This design was run with modified .lib files in place of the original ASAP7 PDK's. Gate delays, capacitances and power were changed (see the excerpt below), so these are not the results of the original ASAP7. The PDK's .lef, .gds and wire RC files are unchanged.

--- config.mk ---
export PLATFORM = asap7
export DESIGN_NAME = sdram_port_arbiter
export DESIGN_NICKNAME = d
export VERILOG_FILES = /design/src/rtl/sdram_port_arbiter.sv
export SDC_FILE = /design/constraint.sdc
export NUM_CORES = 1
export LEC_CHECK = 0
export ABC_AREA = 1
export BUFFER_PORTS_ARGS = -buffer_cell BUFx2_ASAP7_75t_R
export CAP_MARGIN = 20
export CORE_AREA = 2 2 21 13.7
export CORNER = TC
export CTS_CLUSTER_DIAMETER = 40
export CTS_CLUSTER_SIZE = 12
export DETAILED_ROUTE_END_ITERATION = 12
export DIE_AREA = 0 0 23 15.7
export SYNTH_ARGS = -nofsm -noshare
export SYNTH_HDL_FRONTEND = slang
export SYNTH_SLANG_ARGS = --single-unit
export TC_NLDM_LIB_FILES = /design/modified/asap7sc7p5t_AO_RVT_TT_nldm_211120.lib /design/modified/asap7sc7p5t_INVBUF_RVT_TT_nldm_220122.lib /design/modified/asap7sc7p5t_OA_RVT_TT_nldm_211120.lib /design/modified/asap7sc7p5t_SIMPLE_RVT_TT_nldm_211120.lib /design/modified/asap7sc7p5t_SEQ_RVT_TT_nldm_220123.lib
--- constraint.sdc ---
# times in ps, capacitances in fF
create_clock -name clk -period 190 [get_ports clk]
set_input_delay 9.5 -clock clk [delete_from_list [all_inputs] [get_ports clk]]
set_output_delay 9.5 -clock clk [all_outputs]
set_load 0.5 [all_outputs]
--- src/rtl/sdram_port_arbiter.sv ---
// Two-port SDRAM command arbiter with periodic auto-refresh injection.
// Allows one outstanding transaction at a time. Read data is returned
// to the port that issued the read.
module sdram_port_arbiter #(
    parameter int unsigned ADDR_W         = 22,
    parameter int unsigned DATA_W         = 16,
    parameter int unsigned REFRESH_PERIOD = 780
) (
    input  logic                       clk,
    input  logic                       reset,
    input  logic [1:0]                 reqValid,
    input  logic [1:0]                 reqWrite,
    input  logic [2*ADDR_W-1:0]        reqAddress,
    input  logic [2*DATA_W-1:0]        reqWriteData,
    input  logic [2*(DATA_W/8)-1:0]    reqByteEnable,
    output logic [1:0]                 reqReady,
    output logic [1:0]                 respValid,
    output logic [DATA_W-1:0]          respData,
    output logic                       cmdValid,
    input  logic                       cmdReady,
    output logic                       cmdRefresh,
    output logic                       cmdWrite,
    output logic [ADDR_W-1:0]          cmdAddress,
    output logic [DATA_W-1:0]          cmdWriteData,
    output logic [DATA_W/8-1:0]        cmdByteEnable,
    input  logic                       rdValid,
    input  logic [DATA_W-1:0]          rdData,
    output logic                       refreshOverrun
);

    localparam int unsigned BE_W    = DATA_W / 8;
    localparam int unsigned TIMER_W = $clog2(REFRESH_PERIOD);

    typedef enum logic [1:0] {
        S_IDLE      = 2'd0,
        S_ISSUE     = 2'd1,
        S_REFRESH   = 2'd2,
        S_WAIT_READ = 2'd3
    } state_e;

    state_e              state_q, state_d;
    logic                owner_q, owner_d;
    logic                last_grant_q, last_grant_d;
    logic                cmd_valid_q, cmd_valid_d;
    logic                cmd_refresh_q, cmd_refresh_d;
    logic                cmd_write_q, cmd_write_d;
    logic [ADDR_W-1:0]   cmd_addr_q, cmd_addr_d;
    logic [DATA_W-1:0]   cmd_wdata_q, cmd_wdata_d;
    logic [BE_W-1:0]     cmd_be_q, cmd_be_d;
    logic [TIMER_W-1:0]  timer_q, timer_d;
    logic                pending_q, pending_d;
    logic                overrun_q, overrun_d;

    logic                expire;
    logic                refresh_accept;
    logic                grant_port;
    logic [1:0]          owner_onehot;

    // Refresh interval timer, pending flag and sticky overrun flag
    always_comb begin
        expire         = (timer_q == '0);
        refresh_accept = (state_q == S_REFRESH) && cmdReady;
        timer_d        = expire ? TIMER_W'(REFRESH_PERIOD - 1) : timer_q - TIMER_W'(1);
        pending_d      = pending_q;
        if (expire) begin
            pending_d = 1'b1;
        end else if (refresh_accept) begin
            pending_d = 1'b0;
        end
        // A refresh being accepted in the same cycle is not an overrun
        overrun_d = overrun_q | (expire & pending_q & ~refresh_accept);
    end

    // Owner choice: a lone requester wins, a tie goes to the port not granted last
    always_comb begin
        grant_port = 1'b0;
        case (reqValid)
            2'b01:   grant_port = 1'b0;
            2'b10:   grant_port = 1'b1;
            2'b11:   grant_port = ~last_grant_q;
            default: grant_port = 1'b0;
        endcase
    end

    // Next-state and command register logic
    always_comb begin
        state_d       = state_q;
        owner_d       = owner_q;
        last_grant_d  = last_grant_q;
        cmd_valid_d   = cmd_valid_q;
        cmd_refresh_d = cmd_refresh_q;
        cmd_write_d   = cmd_write_q;
        cmd_addr_d    = cmd_addr_q;
        cmd_wdata_d   = cmd_wdata_q;
        cmd_be_d      = cmd_be_q;
        case (state_q)
            S_IDLE: begin
                if (pending_q) begin
                    state_d       = S_REFRESH;
                    cmd_valid_d   = 1'b1;
                    cmd_refresh_d = 1'b1;
                end else if (|reqValid) begin
                    state_d       = S_ISSUE;
                    owner_d       = grant_port;
                    last_grant_d  = grant_port;
                    cmd_valid_d   = 1'b1;
                    cmd_refresh_d = 1'b0;
                    cmd_write_d   = grant_port ? reqWrite[1] : reqWrite[0];
                    cmd_addr_d    = grant_port ? reqAddress[2*ADDR_W-1:ADDR_W]
                                               : reqAddress[ADDR_W-1:0];
                    cmd_wdata_d   = grant_port ? reqWriteData[2*DATA_W-1:DATA_W]
                                               : reqWriteData[DATA_W-1:0];
                    cmd_be_d      = grant_port ? reqByteEnable[2*BE_W-1:BE_W]
                                               : reqByteEnable[BE_W-1:0];
                end
            end
            S_ISSUE: begin
                if (cmdReady) begin
                    cmd_valid_d = 1'b0;
                    state_d     = cmd_write_q ? S_IDLE : S_WAIT_READ;
                end
            end
            S_REFRESH: begin
                if (cmdReady) begin
                    cmd_valid_d   = 1'b0;
                    cmd_refresh_d = 1'b0;
                    state_d       = S_IDLE;
                end
            end
            S_WAIT_READ: begin
                if (rdValid) begin
                    state_d = S_IDLE;
                end
            end
            default: begin
                state_d = S_IDLE;
            end
        endcase
    end

    // State, command and refresh registers
    always_ff @(posedge clk or negedge reset) begin
        if (!reset) begin
            state_q       <= S_IDLE;
            owner_q       <= 1'b0;
            last_grant_q  <= 1'b1;
            cmd_valid_q   <= 1'b0;
            cmd_refresh_q <= 1'b0;
            cmd_write_q   <= 1'b0;
            cmd_addr_q    <= '0;
            cmd_wdata_q   <= '0;
            cmd_be_q      <= '0;
            timer_q       <= TIMER_W'(REFRESH_PERIOD - 1);
            pending_q     <= 1'b0;
            overrun_q     <= 1'b0;
        end else begin
            state_q       <= state_d;
            owner_q       <= owner_d;
            last_grant_q  <= last_grant_d;
            cmd_valid_q   <= cmd_valid_d;
            cmd_refresh_q <= cmd_refresh_d;
            cmd_write_q   <= cmd_write_d;
            cmd_addr_q    <= cmd_addr_d;
            cmd_wdata_q   <= cmd_wdata_d;
            cmd_be_q      <= cmd_be_d;
            timer_q       <= timer_d;
            pending_q     <= pending_d;
            overrun_q     <= overrun_d;
        end
    end

    // Same-cycle handshake and read-return routing to the owning port
    always_comb begin
        owner_onehot = owner_q ? 2'b10 : 2'b01;
        reqReady     = ((state_q == S_ISSUE) && cmdReady) ? owner_onehot : 2'b00;
        respValid    = ((state_q == S_WAIT_READ) && rdValid) ? owner_onehot : 2'b00;
        respData     = rdData;
    end

    assign cmdValid       = cmd_valid_q;
    assign cmdRefresh     = cmd_refresh_q;
    assign cmdWrite       = cmd_write_q;
    assign cmdAddress     = cmd_addr_q;
    assign cmdWriteData   = cmd_wdata_q;
    assign cmdByteEnable  = cmd_be_q;
    assign refreshOverrun = overrun_q;

endmodule

--- asap7_excerpts/config.mk ---
# Excerpt of asap7/config.mk
# A value set with ?= is a default, which the design's own settings replace.
export DONT_USE_CELLS          = *x1p*_ASAP7* *xp*_ASAP7*
export DONT_USE_CELLS          += SDF* ICG*
export MIN_ROUTING_LAYER       ?= M2
export MIN_CLK_ROUTING_LAYER   ?= M4
export MAX_ROUTING_LAYER       ?= M7
--- asap7_excerpts/tech.lef ---
# Excerpt of asap7/lef/asap7_tech_1x_201209.lef
LAYER M2
  TYPE ROUTING ;
  DIRECTION HORIZONTAL ;
  WIDTH 0.018 ;
  PITCH 0.045 0.036 ;
END M2
LAYER M3
  TYPE ROUTING ;
  DIRECTION VERTICAL ;
  PITCH 0.036 ;
  WIDTH 0.018 ;
END M3
LAYER M4
  TYPE ROUTING ;
  DIRECTION HORIZONTAL ;
  PITCH 0.048 ;
  WIDTH 0.024 ;
END M4
LAYER M5
  TYPE ROUTING ;
  DIRECTION VERTICAL ;
  PITCH 0.048 ;
  WIDTH 0.024 ;
END M5
LAYER M6
  TYPE ROUTING ;
  DIRECTION HORIZONTAL ;
  PITCH 0.064 ;
  WIDTH 0.032 ;
END M6
LAYER M7
  TYPE ROUTING ;
  DIRECTION VERTICAL ;
  PITCH 0.064 ;
  WIDTH 0.032 ;
  TYPE ROUTING ;
  DIRECTION VERTICAL ;
END M7
# Excerpt of asap7/lef/asap7sc7p5t_28_R_1x_220121a.lef
SITE asap7sc7p5t
  CLASS CORE ;
  SIZE 0.054 BY 0.270 ;
END asap7sc7p5t
--- asap7_excerpts/setRC.tcl ---
# Excerpt of asap7/setRC.tcl
# kohm/um and fF/um, for estimates until the routed wires are extracted.
set_layer_rc -layer M2 -resistance 4.62311E-02 -capacitance 1.84542E-01
set_layer_rc -layer M3 -resistance 3.63251E-02 -capacitance 1.53955E-01
set_layer_rc -layer M4 -resistance 2.03083E-02 -capacitance 1.89434E-01
set_layer_rc -layer M5 -resistance 1.93005E-02 -capacitance 1.71593E-01
set_layer_rc -layer M6 -resistance 1.18619E-02 -capacitance 1.76146E-01
set_layer_rc -layer M7 -resistance 1.25311E-02 -capacitance 1.47030E-01
set_wire_rc -signal -resistance 3.23151E-02 -capacitance 1.73323E-01
set_wire_rc -clock -resistance 5.13971E-02 -capacitance 1.44549E-01
--- asap7_excerpts/modified/cells.lib ---
/* Modified .lib (not the original ASAP7 values) */
/* An excerpt, not the whole library; the values are the modified ones that the flow read. Cells:
   for some kinds of gate, the type with the most instances after synthesis (run 1). Some cells of
   the worst setup path after layout (run 1) are included. Some of that path's arcs have their delay
   table, with only the index points near the path's slews and loads. The other tables are samples,
   cut to their first index points. All files have the units and conditions of the first. Everything
   else is left out. */
/* /design/modified/asap7sc7p5t_AO_RVT_TT_nldm_211120.lib (modified) */
library (asap7sc7p5t_AO_RVT_TT_nldm_211120) {
  delay_model : table_lookup;
  capacitive_load_unit (1,ff);
  leakage_power_unit : "1pW";
  time_unit : "1ps";
  voltage_unit : "1V";
  nom_voltage : 0.7;
  lu_table_template (delay_template_7x7_x1) {
    variable_1 : input_net_transition;
    variable_2 : total_output_net_capacitance;
  }
  power_lut_template (power_template_7x7_x1) {
    variable_1 : input_transition_time;
    variable_2 : total_output_net_capacitance;
  }
  cell (AO21x1_ASAP7_75t_R) {
    area : 0.08748;
    leakage_power () {
      value : 61.8798;
    }
    pin (Y) {
      direction : output;
      function : "(A1 * A2) + (B)";
      max_capacitance : 46.08;
      timing () {
        related_pin : "A1";
        timing_sense : positive_unate;
        timing_type : combinational;
        cell_rise (delay_template_7x7_x1) {
          index_1 ("5, 10, 20");
          index_2 ("0.72, 1.44");
          values ( \
            "10.602, 12.6828", \
            "11.3064, 13.3863", \
            "12.6004, 14.6825" \
          );
        }
      }
      internal_power () {
        related_pin : "B";
        when : "(!A1 * !A2)";
        rise_power (power_template_7x7_x1) {
          index_1 ("5, 10");
          index_2 ("0.72, 1.44, 2.88");
          values ( \
            "0.068729, 0.0714857, 0.0737426", \
            "0.0659002, 0.0685012, 0.070841" \
          );
        }
      }
    }
    pin (A1) {
      direction : input;
      capacitance : 0.539344;
    }
    pin (A2) {
      direction : input;
      capacitance : 0.552919;
    }
    pin (B) {
      direction : input;
      capacitance : 0.553615;
    }
  }
}
/* /design/modified/asap7sc7p5t_INVBUF_RVT_TT_nldm_220122.lib (modified) */
library (asap7sc7p5t_INVBUF_RVT_TT_nldm_211120) {
  lu_table_template (delay_template_7x7_x1) {
    variable_1 : input_net_transition;
    variable_2 : total_output_net_capacitance;
  }
  cell (BUFx2_ASAP7_75t_R) {
    area : 0.0729;
    leakage_power () {
      value : 140.519;
    }
    pin (Y) {
      direction : output;
      function : "A";
      max_capacitance : 92.16;
      timing () {
        related_pin : "A";
        timing_sense : positive_unate;
        timing_type : combinational;
        cell_rise (delay_template_7x7_x1) {
          index_1 ("5, 10");
          index_2 ("1.44, 2.88, 5.76");
          values ( \
            "13.0257, 15.576, 20.1715", \
            "14.393, 16.8897, 21.5695" \
          );
        }
      }
    }
    pin (A) {
      direction : input;
      capacitance : 0.395366;
    }
  }
  cell (INVx1_ASAP7_75t_R) {
    area : 0.04374;
    leakage_power () {
      value : 35.2996;
    }
    pin (Y) {
      direction : output;
      function : "!A";
      max_capacitance : 46.08;
    }
    pin (A) {
      direction : input;
      capacitance : 0.452547;
    }
  }
  cell (INVx2_ASAP7_75t_R) {
    area : 0.05832;
    pin (Y) {
      direction : output;
      function : "!A";
      max_capacitance : 92.16;
      timing () {
        related_pin : "A";
        timing_sense : negative_unate;
        timing_type : combinational;
        cell_fall (delay_template_7x7_x1) {
          index_1 ("10, 20");
          index_2 ("1.44, 2.88, 5.76");
          values ( \
            "4.16655, 5.60844, 8.27024", \
            "5.4692, 7.39712, 10.3208" \
          );
        }
      }
    }
    pin (A) {
      direction : input;
      capacitance : 0.870751;
    }
  }
}
/* /design/modified/asap7sc7p5t_OA_RVT_TT_nldm_211120.lib (modified) */
library (asap7sc7p5t_OA_RVT_TT_nldm_211120) {
  lu_table_template (delay_template_7x7_x1) {
    variable_1 : input_net_transition;
    variable_2 : total_output_net_capacitance;
  }
  power_lut_template (power_template_7x7_x1) {
    variable_1 : input_transition_time;
    variable_2 : total_output_net_capacitance;
  }
  cell (OAI21x1_ASAP7_75t_R) {
    area : 0.11664;
    leakage_power () {
      value : 79.8484;
    }
    pin (Y) {
      direction : output;
      function : "(!A1 * !A2) + (!B)";
      max_capacitance : 46.08;
      timing () {
        related_pin : "A1";
        timing_sense : negative_unate;
        timing_type : combinational;
        cell_rise (delay_template_7x7_x1) {
          index_1 ("40, 80, 160, 320");
          index_2 ("0.72, 1.44");
          values ( \
            "12.4756, 15.0333", \
            "16.4105, 19.7732", \
            "21.7684, 26.2585", \
            "29.7439, 35.504" \
          );
        }
      }
      internal_power () {
        related_pin : "B";
        when : "(!A1 * A2)";
        rise_power (power_template_7x7_x1) {
          index_1 ("5, 10");
          index_2 ("0.72, 1.44");
          values ( \
            "0.292414, 0.295554", \
            "0.283896, 0.289584" \
          );
        }
      }
    }
    pin (A1) {
      direction : input;
      capacitance : 0.800928;
    }
    pin (A2) {
      direction : input;
      capacitance : 0.685798;
    }
    pin (B) {
      direction : input;
      capacitance : 0.900497;
    }
  }
}
/* /design/modified/asap7sc7p5t_SIMPLE_RVT_TT_nldm_211120.lib (modified) */
library (asap7sc7p5t_SIMPLE_RVT_TT_nldm_211120) {
  lu_table_template (delay_template_7x7_x1) {
    variable_1 : input_net_transition;
    variable_2 : total_output_net_capacitance;
  }
  cell (AND2x2_ASAP7_75t_R) {
    area : 0.08748;
    leakage_power () {
      value : 110.842;
    }
    pin (Y) {
      direction : output;
      function : "(A * B)";
      max_capacitance : 92.16;
      timing () {
        related_pin : "A";
        timing_sense : positive_unate;
        timing_type : combinational;
        cell_rise (delay_template_7x7_x1) {
          index_1 ("5, 10");
          index_2 ("1.44, 2.88");
          values ( \
            "16.8746, 19.9862", \
            "17.9264, 21.0287" \
          );
        }
      }
    }
    pin (A) {
      direction : input;
      capacitance : 0.401161;
    }
    pin (B) {
      direction : input;
      capacitance : 0.436847;
    }
  }
  cell (NAND2x1_ASAP7_75t_R) {
    area : 0.08748;
    leakage_power () {
      value : 97.622;
    }
    pin (Y) {
      direction : output;
      function : "(!A) + (!B)";
      max_capacitance : 46.08;
    }
    pin (A) {
      direction : input;
      capacitance : 1.00999;
    }
    pin (B) {
      direction : input;
      capacitance : 1.01014;
    }
  }
  cell (NAND2x2_ASAP7_75t_R) {
    area : 0.1458;
    pin (Y) {
      direction : output;
      function : "(!A) + (!B)";
      max_capacitance : 92.16;
      timing () {
        related_pin : "B";
        timing_sense : negative_unate;
        timing_type : combinational;
        cell_fall (delay_template_7x7_x1) {
          index_1 ("40, 80");
          index_2 ("5.76, 11.52");
          values ( \
            "21.7043, 30.6228", \
            "28.0216, 40.2903" \
          );
        }
      }
    }
    pin (A) {
      direction : input;
      capacitance : 1.96049;
    }
    pin (B) {
      direction : input;
      capacitance : 2.08031;
    }
  }
  cell (NOR2x1_ASAP7_75t_R) {
    area : 0.08748;
    leakage_power () {
      value : 83.7041;
    }
    pin (Y) {
      direction : output;
      function : "(!A * !B)";
      max_capacitance : 46.08;
    }
    pin (A) {
      direction : input;
      capacitance : 0.821115;
    }
    pin (B) {
      direction : input;
      capacitance : 0.834088;
    }
  }
  cell (NOR2x2_ASAP7_75t_R) {
    area : 0.1458;
    pin (Y) {
      direction : output;
      function : "(!A * !B)";
      max_capacitance : 92.16;
      timing () {
        related_pin : "B";
        timing_sense : negative_unate;
        timing_type : combinational;
        cell_rise (delay_template_7x7_x1) {
          index_1 ("5, 10, 20, 40");
          index_2 ("1.44, 2.88, 5.76");
          values ( \
            "5.59175, 7.53797, 11.3979", \
            "6.62694, 8.62518, 12.4952", \
            "8.32689, 10.7267, 14.5978", \
            "10.6012, 13.7321, 18.7258" \
          );
        }
      }
    }
    pin (A) {
      direction : input;
      capacitance : 1.58325;
    }
    pin (B) {
      direction : input;
      capacitance : 1.68168;
    }
  }
  cell (OR2x2_ASAP7_75t_R) {
    area : 0.08748;
    leakage_power () {
      value : 117.145;
    }
    pin (Y) {
      direction : output;
      function : "(A) + (B)";
      max_capacitance : 92.16;
      timing () {
        related_pin : "A";
        timing_sense : positive_unate;
        timing_type : combinational;
        cell_rise (delay_template_7x7_x1) {
          index_1 ("5, 10, 20");
          index_2 ("1.44, 2.88");
          values ( \
            "10.8403, 12.8169", \
            "11.8739, 13.8599", \
            "13.8468, 15.8071" \
          );
        }
      }
    }
    pin (A) {
      direction : input;
      capacitance : 0.435777;
    }
    pin (B) {
      direction : input;
      capacitance : 0.447857;
    }
  }
  cell (TIEHIx1_ASAP7_75t_R) {
    area : 0.04374;
    leakage_power () {
      value : 0.561173;
    }
    pin (H) {
      direction : output;
      function : "1";
    }
  }
  cell (XNOR2x2_ASAP7_75t_R) {
    area : 0.16038;
    leakage_power () {
      value : 170.307;
    }
    pin (Y) {
      direction : output;
      function : "(A * B) + (!A * !B)";
      max_capacitance : 92.16;
      timing () {
        related_pin : "A";
        timing_sense : positive_unate;
        timing_type : combinational;
        when : "B";
        cell_rise (delay_template_7x7_x1) {
          index_1 ("5, 10, 20");
          index_2 ("1.44, 2.88");
          values ( \
            "16.3112, 19.0639", \
            "17.1712, 19.9236", \
            "18.8458, 21.589" \
          );
        }
      }
    }
    pin (A) {
      direction : input;
      capacitance : 0.933749;
    }
    pin (B) {
      direction : input;
      capacitance : 0.902734;
    }
  }
}
/* /design/modified/asap7sc7p5t_SEQ_RVT_TT_nldm_220123.lib (modified) */
library (asap7sc7p5t_SEQ_RVT_TT_nldm_220123) {
  lu_table_template (delay_template_7x7) {
    variable_1 : input_net_transition;
    variable_2 : total_output_net_capacitance;
  }
  power_lut_template (passive_power_template_7x1) {
    variable_1 : input_transition_time;
  }
  cell (DFFASRHQNx1_ASAP7_75t_R) {
    area : 0.37908;
    leakage_power () {
      value : 219.302;
    }
    pin (QN) {
      direction : output;
      function : "IQN";
      max_capacitance : 46.08;
      timing () {
        related_pin : "CLK";
        timing_sense : non_unate;
        timing_type : rising_edge;
        cell_rise (delay_template_7x7) {
          index_1 ("10, 20");
          index_2 ("1.44, 2.88, 5.76");
          values ( \
            "42.4828, 48.7132, 59.012", \
            "44.9449, 51.1685, 61.4638" \
          );
        }
      }
    }
    pin (CLK) {
      direction : input;
      capacitance : 0.36569;
      internal_power () {
        when : "(!D * !RESETN * !SETN * !QN)";
        rise_power (passive_power_template_7x1) {
          index_1 ("5, 10, 20");
          values ( \
            "0.218951, 0.216569, 0.212567" \
          );
        }
      }
    }
    pin (D) {
      direction : input;
      capacitance : 0.443726;
    }
    pin (RESETN) {
      direction : input;
      capacitance : 0.584434;
    }
    pin (SETN) {
      direction : input;
      capacitance : 0.852766;
    }
    ff (IQN,IQNN) {
      clear : "!SETN";
      clocked_on : "CLK";
      next_state : "!D";
      preset : "!RESETN";
    }
  }
}
(results with the modified .lib)
== Use of the excerpt's cells after synthesis (run 1) ==
Instances and area
  INVx1: count 68, total area 2.974 µm²
  DFFASRHQNx1: count 59, total area 22.366 µm²
  OAI21x1: count 56, total area 6.532 µm²
  AO21x1: count 46, total area 4.024 µm²
  AND2x2: count 41, total area 3.587 µm²
  BUFx2: count 28, total area 2.041 µm²
  NOR2x1: count 12, total area 1.050 µm²
  NAND2x1: count 9, total area 0.787 µm²
  NAND2x2: count 2, total area 0.292 µm²
  NOR2x2: count 2, total area 0.292 µm²
  INVx2: count 2, total area 0.117 µm²
  XNOR2x2: count 1, total area 0.160 µm²
  OR2x2: count 1, total area 0.087 µm²
  TIEHIx1: count 1, total area 0.044 µm²
  types not in the excerpt (11): count 71, total area 8.952 µm²
  all cells: count 399, total area 53.304 µm²

== Cell delays on the worst setup path of the routed design (run 1) ==
With extracted wires. A load is pins plus wire; the timer also models wire resistance, so a delay can differ from the table's value at that load.
Launch
  path type: reg-to-reg
  clock arrival at the launching flip-flop: 43.3 ps
Arcs
  DFFASRHQNx1: pins CLK -> QN, transitions rise -> rise, wire delay to the input 0.0 ps, slew at the input 14.8 ps, load capacitance 5.55 fF, cell delay 59.2 ps
  NAND2x2: pins B -> Y, transitions rise -> fall, wire delay to the input 0.4 ps, slew at the input 46.1 ps, load capacitance 6.19 fF, cell delay 23.1 ps
  NOR2x2: pins B -> Y, transitions fall -> rise, wire delay to the input 0.8 ps, slew at the input 29.3 ps, load capacitance 3.10 fF, cell delay 12.4 ps
  INVx2: pins A -> Y, transitions rise -> fall, wire delay to the input 0.2 ps, slew at the input 15.4 ps, load capacitance 1.70 fF, cell delay 5.1 ps
  NOR2x2: pins B -> Y, transitions fall -> rise, wire delay to the input 0.1 ps, slew at the input 5.5 ps, load capacitance 3.23 fF, cell delay 8.0 ps
  INVx4: pins A -> Y, transitions rise -> fall, wire delay to the input 0.2 ps, slew at the input 12.6 ps, load capacitance 39.62 fF, cell delay 9.1 ps
  OAI21x1: pins A1 -> Y, transitions fall -> rise, wire delay to the input 32.1 ps, slew at the input 103.2 ps, load capacitance 0.63 fF, cell delay 17.5 ps
End of the path
  arrival time: 211.5 ps
  data required time: 219.0 ps
  path slack: 7.4 ps

(results with the modified .lib)
==> results of run 1 <==
-- path summary, 6_finish.rpt --
path                                          to  cells past startpoint        startpoint  slack [ps]
worst max register to register   cmdWriteData[9]                      6        state_q[0]           7
min in group clk                cmdWriteData[14]                      5  reqWriteData[14]           3
worst max-delay path             cmdWriteData[9]                      6        state_q[0]           7
max in group asynchronous           last_grant_q                      4             reset         137
worst min-delay path              cmdAddress[13]                      4             reset           3
worst min register to register    refreshOverrun                      1    refreshOverrun          37
-- where the power goes --
part           switching [W]  internal [W]
Combinational       0.000420      0.000353
Sequential         0.0000848      0.000442
Clock               0.000117      0.000109
Total               0.000622      0.000904
-- worst max-delay path: cells and delay by family, from the launching register on --
family | cells | cell delay (ps)
DFF | 1 | 59
AOI/OAI and AO/OA | 1 | 17
and+or+nand+nor | 3 | 43
buffers and inverters | 2 | 14
-- registers in the layout, indices dropped and copies added, names as in the netlist --
| name | count |
|---|---|
| cmdAddress | 22 |
| cmdValid | 1 |
| refreshOverrun | 1 |
| pending_q | 1 |
| cmdRefresh | 1 |
| cmdByteEnable | 2 |
| owner_q | 1 |
| cmdWrite | 1 |
| timer_q | 10 |
| last_grant_q | 1 |
| cmdWriteData | 16 |
| state_q | 2 |
-- synthesized netlist by cell type (2+ instances only) --
library cell              n  area (um^2)
AND3x1_ASAP7_75t_R        6        0.525
DFFASRHQNx1_ASAP7_75t_R  59         22.4
NAND2x1_ASAP7_75t_R       9        0.787
AND2x2_ASAP7_75t_R       41         3.59
NOR2x1_ASAP7_75t_R       12         1.05
BUFx12f_ASAP7_75t_R       4         1.05
NOR3x1_ASAP7_75t_R        6        0.962
INVx2_ASAP7_75t_R         2        0.117
BUFx2_ASAP7_75t_R        28         2.04
OAI21x1_ASAP7_75t_R      56         6.53
BUFx3_ASAP7_75t_R         4        0.350
INVx1_ASAP7_75t_R        68         2.97
NAND2x2_ASAP7_75t_R       2        0.292
AOI21x1_ASAP7_75t_R      45         5.25
AO21x1_ASAP7_75t_R       46         4.02
NOR2x2_ASAP7_75t_R        2        0.292
-- cells by family (layout without fill, tap and decap cells) --
logic type             after synthesis  after routing  share of synthesized area
AO/OA/AOI/OAI                      149            149                      0.303
AND/OR/NAND/NOR                     80             80                      0.144
flip-flops                          59             59                      0.420
buffers and inverters              108            373                      0.127
other                                1             59                   0.000821
XOR/XNOR                             2              2                    0.00602
-- metrics by stage --
stage / util / std cells / power, W / hold slack (ps)
finish: 0.363 / 806 / 0.00153 / 2.82
global route: 0.363 / 806 / 0.00163 / 0.239
CTS: 0.360 / 796 / 0.00155 / 0.425
detailed placement: 0.307 / 649 / 0.00126 / 19.0
global placement: 0.307 / 649 / 0.00125 / 19.0
floorplan: - / 457 / 0.00107 / -9.97
-- layer usage --
layer	vias up	global-route usage	wire, um
M2	2405	0.111	595
M4	90	0.0384	215
M3	291	0.0825	588
M1	1832	-	-
M5	16	0.0168	87
M7	-	0	0
M6	0	0.00151	2
-- repair_timing --
item / 4_1_cts / 5_1_grt
endpoints found under the hold margin: 67 / 11
hold buffers: 132 / 10
endpoints found under the setup margin: 0 / 0
-- layout make-up --
cell class              count  area, um^2  area share
tie cells                  59        2.58      0.0331
multi-input cells         231        24.1       0.310
inverters                  71        3.18      0.0408
clock inverters             4       0.292     0.00374
well taps                  84        2.45      0.0314
flip-flops and latches     59        22.4       0.287
clock buffers              11        1.47      0.0189
repair buffers            287        21.4       0.275
==> results, run 1 <==
- The run finished with clean final reports.
- The number of buffers on the longest clock path is 2.
- The maximum achievable frequency is 5480 MHz.
- The max-cap check violation count is 0.
- The delay of the slowest cell on the worst path is 59 ps.
- The final weighted congestion in routability-driven placement is 0.529.
- The detailed-route wire length per cell is 1.85 um.
- The width of the chip is 23 um.
- The min-delay analysis places its worst path in the category in2async.
- The worst setup path category is reg2reg.
- The post-cts resize count is 0.
- The area enclosed by the die boundary is 361 um^2.
- The H-tree was split into 3 levels.
- The share of synthesized registers carrying an async set or reset is 1.00.
- The via count of the first global-routing pass was 4409.
- The final-report max-slew violation count is 0.
- After detailed routing, the total wire length is 1490 um.
- The number of sinks on the clock net is 59.
- The post-detailed-route DRC marker count is 0.
- The maximum number of pins on one net before global-route repair is 42.
- Setup repair after global routing left no endpoint under its margin.
- Across all layers, the routed design uses 4634 vias.
- For this configuration, the core starts out at a cell density of 0.249.
- The leakage power summed over all cells is 46.2 nW.
- The number of nets in the layout is 822.
- TritonCTS built the clock tree.
- The leading cell type in the layout, fill and taps excluded is BUFx2_ASAP7_75t_R.
- At the pin with the least slew margin, the transition time is 111 ps.
- The via-per-instance ratio is 5.75.
- STA classifies the critical path startpoint as a register.
- At the worst endpoint, the arrival time is 212 ps.
- Setup slack closes at 7.41 ps.
- The required time reported for the critical path endpoint is 219 ps.
- Among all stages on the critical path, the largest delay is contributed by DFFASRHQNx1_ASAP7_75t_R.
- In this run the remaining antenna-violating nets after routing total 0.
- The first global-routing pass estimated 2320 um of wire.
- The post-route cell area is 77.9 um^2.
- The worst clock skew is 2.27 ps.
- The post-route setup TNS is 0 ps.
- The average cell area after synthesis is 0.134 um^2.
- Counting every instance in the synthesized netlist gives 399.
- The post-synthesis to final-layout area growth is 46.1%.
- Traced cell by cell, the critical path runs through NAND2x2 -> NOR2x2 -> INVx2 -> NOR2x2 -> INVx4 -> OAI21x1.
- The number of warning messages in the yosys log is 1.
- Pin placement for this block handled 168 I/O pins.
- The minimum clock period after layout is 183 ps.
- The count of endpoints failing hold in the final timing report is 0.
- The number of antenna diodes in the final layout is 0.
- The count of input and output buffers is 135.
- The fraction of layout instances using a drive strength above 1 is 0.492.
- Measured against its own limit, the worst slew margin works out to 0.654.
- Leaving out fill and tap cells, the most frequent cells in the layout are 277 x BUFx2_ASAP7_75t_R, 68 x INVx1_ASAP7_75t_R, 59 x DFFASRHQNx1_ASAP7_75t_R, 59 x TIEHIx1_ASAP7_75t_R, 56 x OAI21x1_ASAP7_75t_R.
- Dividing total power by cell area gives a power density of 19600 nW/um^2.
- Buffers added to address setup during post-CTS repair amount to 0.
- In this run the cell area of the synthesized design comes to 53.3 um^2.
- The global-route usage over all layers is 0.0502.
- The maximum vdd drop is 4740 uV.
- The number of failing setup endpoints in the final timing report is 0.
- Buffers inserted during clock tree synthesis total 9.
- Among all flip-flop cells after synthesis, the most frequent one is DFFASRHQNx1_ASAP7_75t_R.
- At the placement stage, the worst setup path has a slack of 24.4 ps.
- The fraction of the yosys area taken by sequential cells is 0.420.
- After synthesis the netlist holds a flip-flop and latch count of 59.
- After the first detailed-routing iteration, the DRC count stood at 52.
- Along the worst path, the maximum fanout reaches 41.
- Synthesis instantiated 25 different standard cells from the library.
- The share of the clock period used by the worst path after layout is 0.961.
- The height of the die is 15.7 um.
- The placed instances occupy a cell area of 65.8 um^2.
- The length of the first detailed-routing pass in iterations is 4.
- The wire-length estimate of the detail-placed layout is 1120 um.
- The clock slew at the register clock pins of the worst setup and hold paths is 15 ps.
- The total overflow reported by the global router is 0.
- The cell repeated most along the worst path is NOR2x2_ASAP7_75t_R.
- The worst setup path is captured at a register.
- The region available for standard cell placement spans 214 um^2.
- Counting the fill cells in the layout gives 1040.
- The clock root buffer is BUFx4_ASAP7_75t_R.
- Clock latency on the worst-skew pair, taken at its later pin, is 43 ps.
- Row generation in the floorplan step produced 42 rows.
Power figures use the tool's default switching activity.
==> run 2: changes to the inputs <==
CTS_BUF_LIST = BUFx4_ASAP7_75t_R   (was not set)
(results with the modified .lib)
==> results, run 2 (synthesis gave the netlist of run 1 again) <==
- The run finished with clean final reports.
- The final-report max-slew violation count is 0.
- Dividing the detail-routed wire length by the instance count gives 1.87 um.
- The number of antenna diodes in the final layout is 0.
- The height of the die is 15.7 um.
- The I/O pin count is 168.
- In this run, CTS created clock tree buffers numbering 9.
- The number of failing setup endpoints in the final timing report is 0.
- Of all nets on the critical path, the largest fanout is 41.
- Setup repair after global routing left no endpoint under its margin.
- The clock tree synthesis step divided the H-tree into 3 levels.
- The reg2reg setup slack is 7 ps.
- The maximum achievable frequency is 5460 MHz.
- The wire length of the first global-routing pass is 2340 um.
- The delay of the slowest cell on the worst path is 59 ps.
- Of the total power, the clock network draws 0.127.
- The required time reported for the critical path endpoint is 219 ps.
- For hold timing, the worst endpoint is cmdAddress[8].
- STA classifies the critical path endpoint as a register.
- The launch point of the worst hold path is reqAddress[8].
- The post-detailed-route DRC marker count is 0.
- In this run the power spent charging and discharging nets is 0.000626 W.
- In the final routing, the length of wire on M2 measures 602 um.
- By instance count, the cell type seen most on the critical path is NOR2x2_ASAP7_75t_R.
- The number of flip-flops under the largest register name is 22.
- The first routing iteration left 63 violations.
- Entering global routing, the biggest net connects 42 pins.
- The endpoint of the most critical register-to-register path is cmdWriteData[9].
- In the layout the commonest cells are 277 x BUFx2_ASAP7_75t_R, 68 x INVx1_ASAP7_75t_R, 59 x DFFASRHQNx1_ASAP7_75t_R, 59 x TIEHIx1_ASAP7_75t_R, 56 x OAI21x1_ASAP7_75t_R.
- In the detailed route, the total length drawn on M4 is 216 um.
- Of the total power, the share spent switching nets is 0.420.
- The max-cap check violation count is 0.
- Internal power comes to 0.000864 W.
- The count of nets left with antenna violations once routing finished came out at 0.
- In the final layout, the share of cells above drive strength 1 is 0.492.
- The number of buffers on the longest clock path is 2.
- The number of nets in the layout is 822.
- Once layout is complete, the utilization of the core stands at 0.361.
- The max-slew headroom at the worst pin is 0.654.
- The slowest stage of the critical path is the DFFASRHQNx1_ASAP7_75t_R cell.
- The worst hold path was traced through 5 stages.
- For this design the ratio of total power to cell area is 19200 nW/um^2.
- Traced cell by cell, the critical path runs through NAND2x2 -> NOR2x2 -> INVx2 -> NOR2x2 -> INVx4 -> OAI21x1.
- The number of sinks on the clock net is 59.
- The arrival time reported for the critical path endpoint is 212 ps.
- For this block, the routed nets add up to 1510 um of wire.
- The number of cell rows is 42.
- The first detailed-routing pass ran for 4 iterations.
- The measured slew at the worst slew-check pin is 111 ps.
- The completed layout was analyzed and its total power is 0.00149 W.
- The count of endpoints failing hold in the final timing report is 0.
- The via-per-instance ratio is 5.76.
- The critical path is of the reg2reg type.
- For this configuration, the core starts out at a cell density of 0.249.
- The share of power burned in combinational logic is 0.520.
- The minimum clock period after layout is 183 ps.
- The number of gates resized after CTS was 0.
- The routed length on M3 is 602 um.
- Summed over all layers, the global routing overflow is 0.
- The part of the power in registers is 0.354.
- The floorplan step set the die width to 23 um.
- After clock tree synthesis, the clock-pin slew on the worst setup and hold paths is 15 ps.
- The area of the core is 214 um^2.
- The maximum vdd drop is 4690 uV.
- The via count of the first global-routing pass was 4465.
- The worst clock skew is 2.45 ps.
- TritonCTS built the clock tree.
- Detailed placement ended at an HPWL of 1120 um.
- For this run, the total global-route usage over all layers was measured as 0.0506.
- For the final routed database, the setup TNS stands at 0 ps.
- Buffers placed on the I/O ports in this run total 135.
- The share of the clock period used by the worst path after layout is 0.963.
- The worst setup path is launched from a register.
- The clock root buffer is BUFx4_ASAP7_75t_R.
- The path class of the tightest hold or removal check is in2reg.
- Counting cells, the worst reg-to-reg path comes to 6.
- From synthesis to final layout, the design area changed by 45.4%.
- The leading cell type in the layout, fill and taps excluded is BUFx2_ASAP7_75t_R.
- The source of the worst register-to-register timing path is state_q[0].
- The insertion delay to the later sink of the worst-skew pair is 44 ps.
- Routability-driven placement finished with a final weighted congestion of 0.529.
- The leakage power summed over all cells is 45.4 nW.
- The die covers 361 um^2.
- Across all layers, the routed design uses 4644 vias.
==> run 2: what timing repair did <==
action,CTS,global route
hold buffers,134,8
endpoints found under the hold margin,67,9
setup buffers,0,0
==> run 2: worst max-delay path by stage <==
stage	startpoint	endpoint	slack (ps)	cells after the start
after floorplan	state_q[1]	cmdWrite	47	5
after global placement	state_q[0]	cmdWriteData[5]	27	5
after detailed placement	state_q[0]	cmdWriteData[9]	24	5
after CTS	state_q[0]	respValid[1]	18	3
after global routing	state_q[0]	cmdWriteData[9]	1	6
final	state_q[0]	cmdWriteData[9]	7	6
==> run 2: stage by stage <==
step	instance area, um^2	worst slack, ps	std cells	hold WS (ps)
after floorplan	55.8	46.8	457	-9.97
after global placement	65.8	27.1	649	19.0
after detailed placement	65.8	24.4	649	19.0
after CTS	76.9	17.8	798	0.633
after global routing	77.5	1.29	806	0.289
final	77.5	6.94	806	2.48
==> run 2: routing by layer <==
metal / track usage / vias up / part of all wire
M7: 0 / - / 0
M1: - / 1832 / -
M6: 0.00151 / 0 / 0.0013
M3: 0.0841 / 301 / 0.40
M5: 0.0151 / 16 / 0.056
M2: 0.111 / 2410 / 0.40
M4: 0.0391 / 85 / 0.14
==> run 2: final cells by class <==
| cell class | instances | area [um^2] |
|---|---|---|
| Sequential cell | 59 | 22.4 |
| Clock inverter | 6 | 0.437 |
| Timing Repair Buffer | 287 | 21.4 |
| Tap cell | 84 | 2.45 |
| Inverter | 71 | 3.18 |
| Tie cell | 59 | 2.58 |
| Multi-Input combinational cell | 231 | 24.1 |
| Clock buffer | 9 | 0.919 |
| Fill cell | 1046 | 137 |
==> run 2: power by group through the flow <==
| stage | Combinational (W) | Clock, W | Sequential [W] |
|---|---|---|---|
| 2_1_floorplan | 0.000561 | 0 | 0.000511 |
| 3_3_place_gp | 0.000721 | 0 | 0.000532 |
| 3_5_place_dp | 0.000724 | 0 | 0.000533 |
| 4_1_cts | 0.000788 | 0.000195 | 0.000528 |
| 5_1_grt | 0.000841 | 0.000208 | 0.000537 |
| 6_report | 0.000775 | 0.000189 | 0.000527 |
==> run 2: worst max-delay path, delay by kind of cell (launching register included) <==
kind | cells | cell delay [ps]
DFF | 1 | 59
AOI/OAI and AO/OA | 1 | 17
and+or+nand+nor | 3 | 44
buffers and inverters | 2 | 14
==> run 3: changes to the inputs <==
CORE_AREA = 2 2 17.1 11.3   (was 2 2 21 13.7)
DIE_AREA = 0 0 19.1 13.3   (was 0 0 23 15.7)
PLACE_DENSITY = 0.67   (was not set)
(results with the modified .lib)
==> results, run 3 (synthesis gave the netlist of run 1 again) <==
- The flow ran to the end, but the final reports show violations.
- The final reports fail on hold timing.
- The via-per-instance ratio is 5.95.
- Clock-pin slew was measured on the worst setup and hold paths at 13 ps.
- After global routing the overflow that remains totals 0.
- Setup repair after global routing left no endpoint under its margin.
- Of the cells placed in the final design, the portion with a size suffix greater than 1 is 0.485.
- The length of the first detailed-routing pass in iterations is 4.
- From synthesis to final layout, the design area changed by 42.9%.
- The required time reported for the critical path endpoint is 221 ps.
- The total instance count after detailed placement is 632.
- In this run the tightest slew margin relative to its limit is 0.621.
- The count of cell instances traversed by the critical path is 10.
- The combined buffer and inverter count along the critical path is 6.
- The total area of multi-input combinational cells is 24.1 um^2.
- In the final layout, flip-flops and latches occupy 22.4 um^2.
- The global-route usage over all layers is 0.0673.
- From bottom edge to top edge, the die measures 13.3 um.
- The maximum number of pins on one net before global-route repair is 42.
- The number of failing setup endpoints in the final timing report is 0.
- Leaving out fill and tap cells, the most frequent cells in the layout are 266 x BUFx2_ASAP7_75t_R, 68 x INVx1_ASAP7_75t_R, 59 x DFFASRHQNx1_ASAP7_75t_R, 59 x TIEHIx1_ASAP7_75t_R, 56 x OAI21x1_ASAP7_75t_R.
- The root buffer cell chosen for the clock tree is BUFx4_ASAP7_75t_R.
- The arrival time reported for the critical path endpoint is 206 ps.
- For the final database, setup skew stands at 1.77 ps.
- The total via count in the routed design is 4637.
- Once layout is complete, the utilization of the core stands at 0.570.
- The minimum clock period after layout is 175 ps.
- Dividing the detail-routed wire length by the instance count gives 1.82 um.
- The classification of the worst-slack hold path is in2async.
- The slowest cell on the critical path is DFFASRHQNx1_ASAP7_75t_R.
- The endpoint kind of the worst setup timing path is a register.
- The H-tree level count is 3.
- The clock tree from TritonCTS is done.
- The number of cell rows is 33.
- The placed standard-cell area is 65.2 um^2.
- The first global-routing pass estimated 2250 um of wire.
- Summed over all cells, the static leakage comes to 44.7 nW.
- The total inserted antenna cells is 0.
- The measured slew at the worst slew-check pin is 121 ps.
- The number of flip-flops under the largest register name is 22.
- Of all nets on the critical path, the largest fanout is 6.
- After detailed routing, the number of remaining DRC violations is 0.
- The number of nets in the layout is 812.
- The max-cap check violation count is 0.
- The critical path starts at state_q[0].
- The post-route setup TNS is 0 ps.
- The worst setup path category is reg2reg.
- The die is 19.1 um wide.
- Walking the worst path, the cells encountered are NAND2x2 -> BUFx3 -> INVx1 -> OAI21x1 -> INVx1 -> OAI21x1 -> BUFx2 -> OAI21x1 -> BUFx2 -> INVx1.
- The delay of the slowest cell on the worst path is 60 ps.
- The final-report max-slew violation count came to 0.
- The fill cell instance count of the final layout is 702.
- The routed wire length is 1420 um.
- The later pin in the worst-skew pair is clocked with a latency of 43 ps.
- The endpoint of the most critical register-to-register path is state_q[1].
- The count of input and output buffers is 135.
- The I/O pin count is 168.
- The via count of the first global-routing pass is 4428.
- Timing would allow up to 5720 MHz.
- The number of setup buffers added after CTS is 0.
- The leading cell type in the layout, fill and taps excluded is BUFx2_ASAP7_75t_R.
- The kind of cell adding the most delay to the critical path is buffers and inverters.
- Routability-driven placement finished with a final weighted congestion of 0.527.
- The launching element type of the critical path is a register.
- The capturing element of the worst setup path is state_q[1].
- The number of sinks on the clock net is 59.
- The floorplan step defined a die boundary enclosing 254 um^2.
- Detailed placement finished with a half-perimeter wire length of 1060 um.
- Setup slack on the worst reg-to-reg path comes out at 15 ps.
- The number of cells in the finished layout apart from fillers is 779.
- The source of the worst register-to-register timing path is state_q[0].
- For this block, the initial DRC count from the detailed router was 73.
- The total area inside the core boundary comes to 134 um^2.
- The power per cell area is 19600 nW/um^2.
- The post-detailed-route count of antenna-violating nets is 0.
- The count of endpoints failing hold in the final timing report is 3.
- The number of buffers on the longest clock path is 2.
- The post-route cell area is 76.2 um^2.
- The depth of the worst register-to-register path is 10.
- Across the VDD grid, the largest voltage drop is 4390 uV.
- For this configuration, the core starts out at a cell density of 0.399.
- Buffers inserted during clock tree synthesis total 9.
- The share of the clock period used by the worst path after layout is 0.921.
- On the final layout, the worst hold slack is -4.19 ps.
==> run 3: cell count changes in the layout (fill, tap and decap cells not counted), sizes merged <==
| cell | delta |
|---|---|
| BUF | -7 |
| INV | -2 |
==> run 3: worst register-to-register path: stages (launching register included) <==
cell and delay [ps]:
DFFASRHQNx1_ASAP7_75t_R 60, NAND2x2_ASAP7_75t_R 20, BUFx3_ASAP7_75t_R 19, INVx1_ASAP7_75t_R 8, OAI21x1_ASAP7_75t_R 7, INVx1_ASAP7_75t_R 6, OAI21x1_ASAP7_75t_R 7, BUFx2_ASAP7_75t_R 15
OAI21x1_ASAP7_75t_R 6, BUFx2_ASAP7_75t_R 13, INVx1_ASAP7_75t_R 4
==> run 3: repair_timing <==
action | in CTS | in global routing
gates resized for setup | 0 | 0
hold buffers | 130 | 1
endpoints found under the hold margin | 74 | 2
==> run 3: final cells by class <==
| type | count | area share |
|---|---|---|
| Clock inverter | 4 | 0.00344 |
| Tap cell | 66 | 0.0253 |
| Timing Repair Buffer | 277 | 0.269 |
| Multi-Input combinational cell | 231 | 0.317 |
| Tie cell | 59 | 0.0339 |
| Inverter | 71 | 0.0417 |
| Clock buffer | 12 | 0.0161 |
| Sequential cell | 59 | 0.294 |
==> run 3: metal layers <==
layer | GRT usage | wire length [um]
M5 | 0.0212 | 66
M3 | 0.117 | 597
M2 | 0.145 | 530
M4 | 0.0499 | 221
M7 | 0 | 0
M6 | 0.000947 | 1
==> run 3: report_power, final <==
group / total, W / switching, W / internal (W)
Sequential: 0.000527 / 0.0000844 / 0.000443
Clock: 0.000191 / 0.000107 / 0.0000835
Combinational: 0.000774 / 0.000420 / 0.000354
==> run 3: worst min path at each step <==
stage / from / endpoint / slack (ps) / depth (start not counted)
finish: reset / state_q[1] / -4 / 2
global route: reset / state_q[1] / 0.8 / 2
CTS: cmdReady / state_q[0] / -6 / 5
detailed placement: rdData[10] / respData[10] / 19 / 0
global placement: rdData[10] / respData[10] / 19 / 0
floorplan: reset / last_grant_q / -10 / 0
==> run 3: stage by stage <==
step | setup slack, ps | total power (W)
detailed placement | 21.8 | 0.00125
CTS | 16.6 | 0.00151
global placement | 26.0 | 0.00124
finish | 15.1 | 0.00149
global route | 9.14 | 0.00158
floorplan | 46.8 | 0.00107
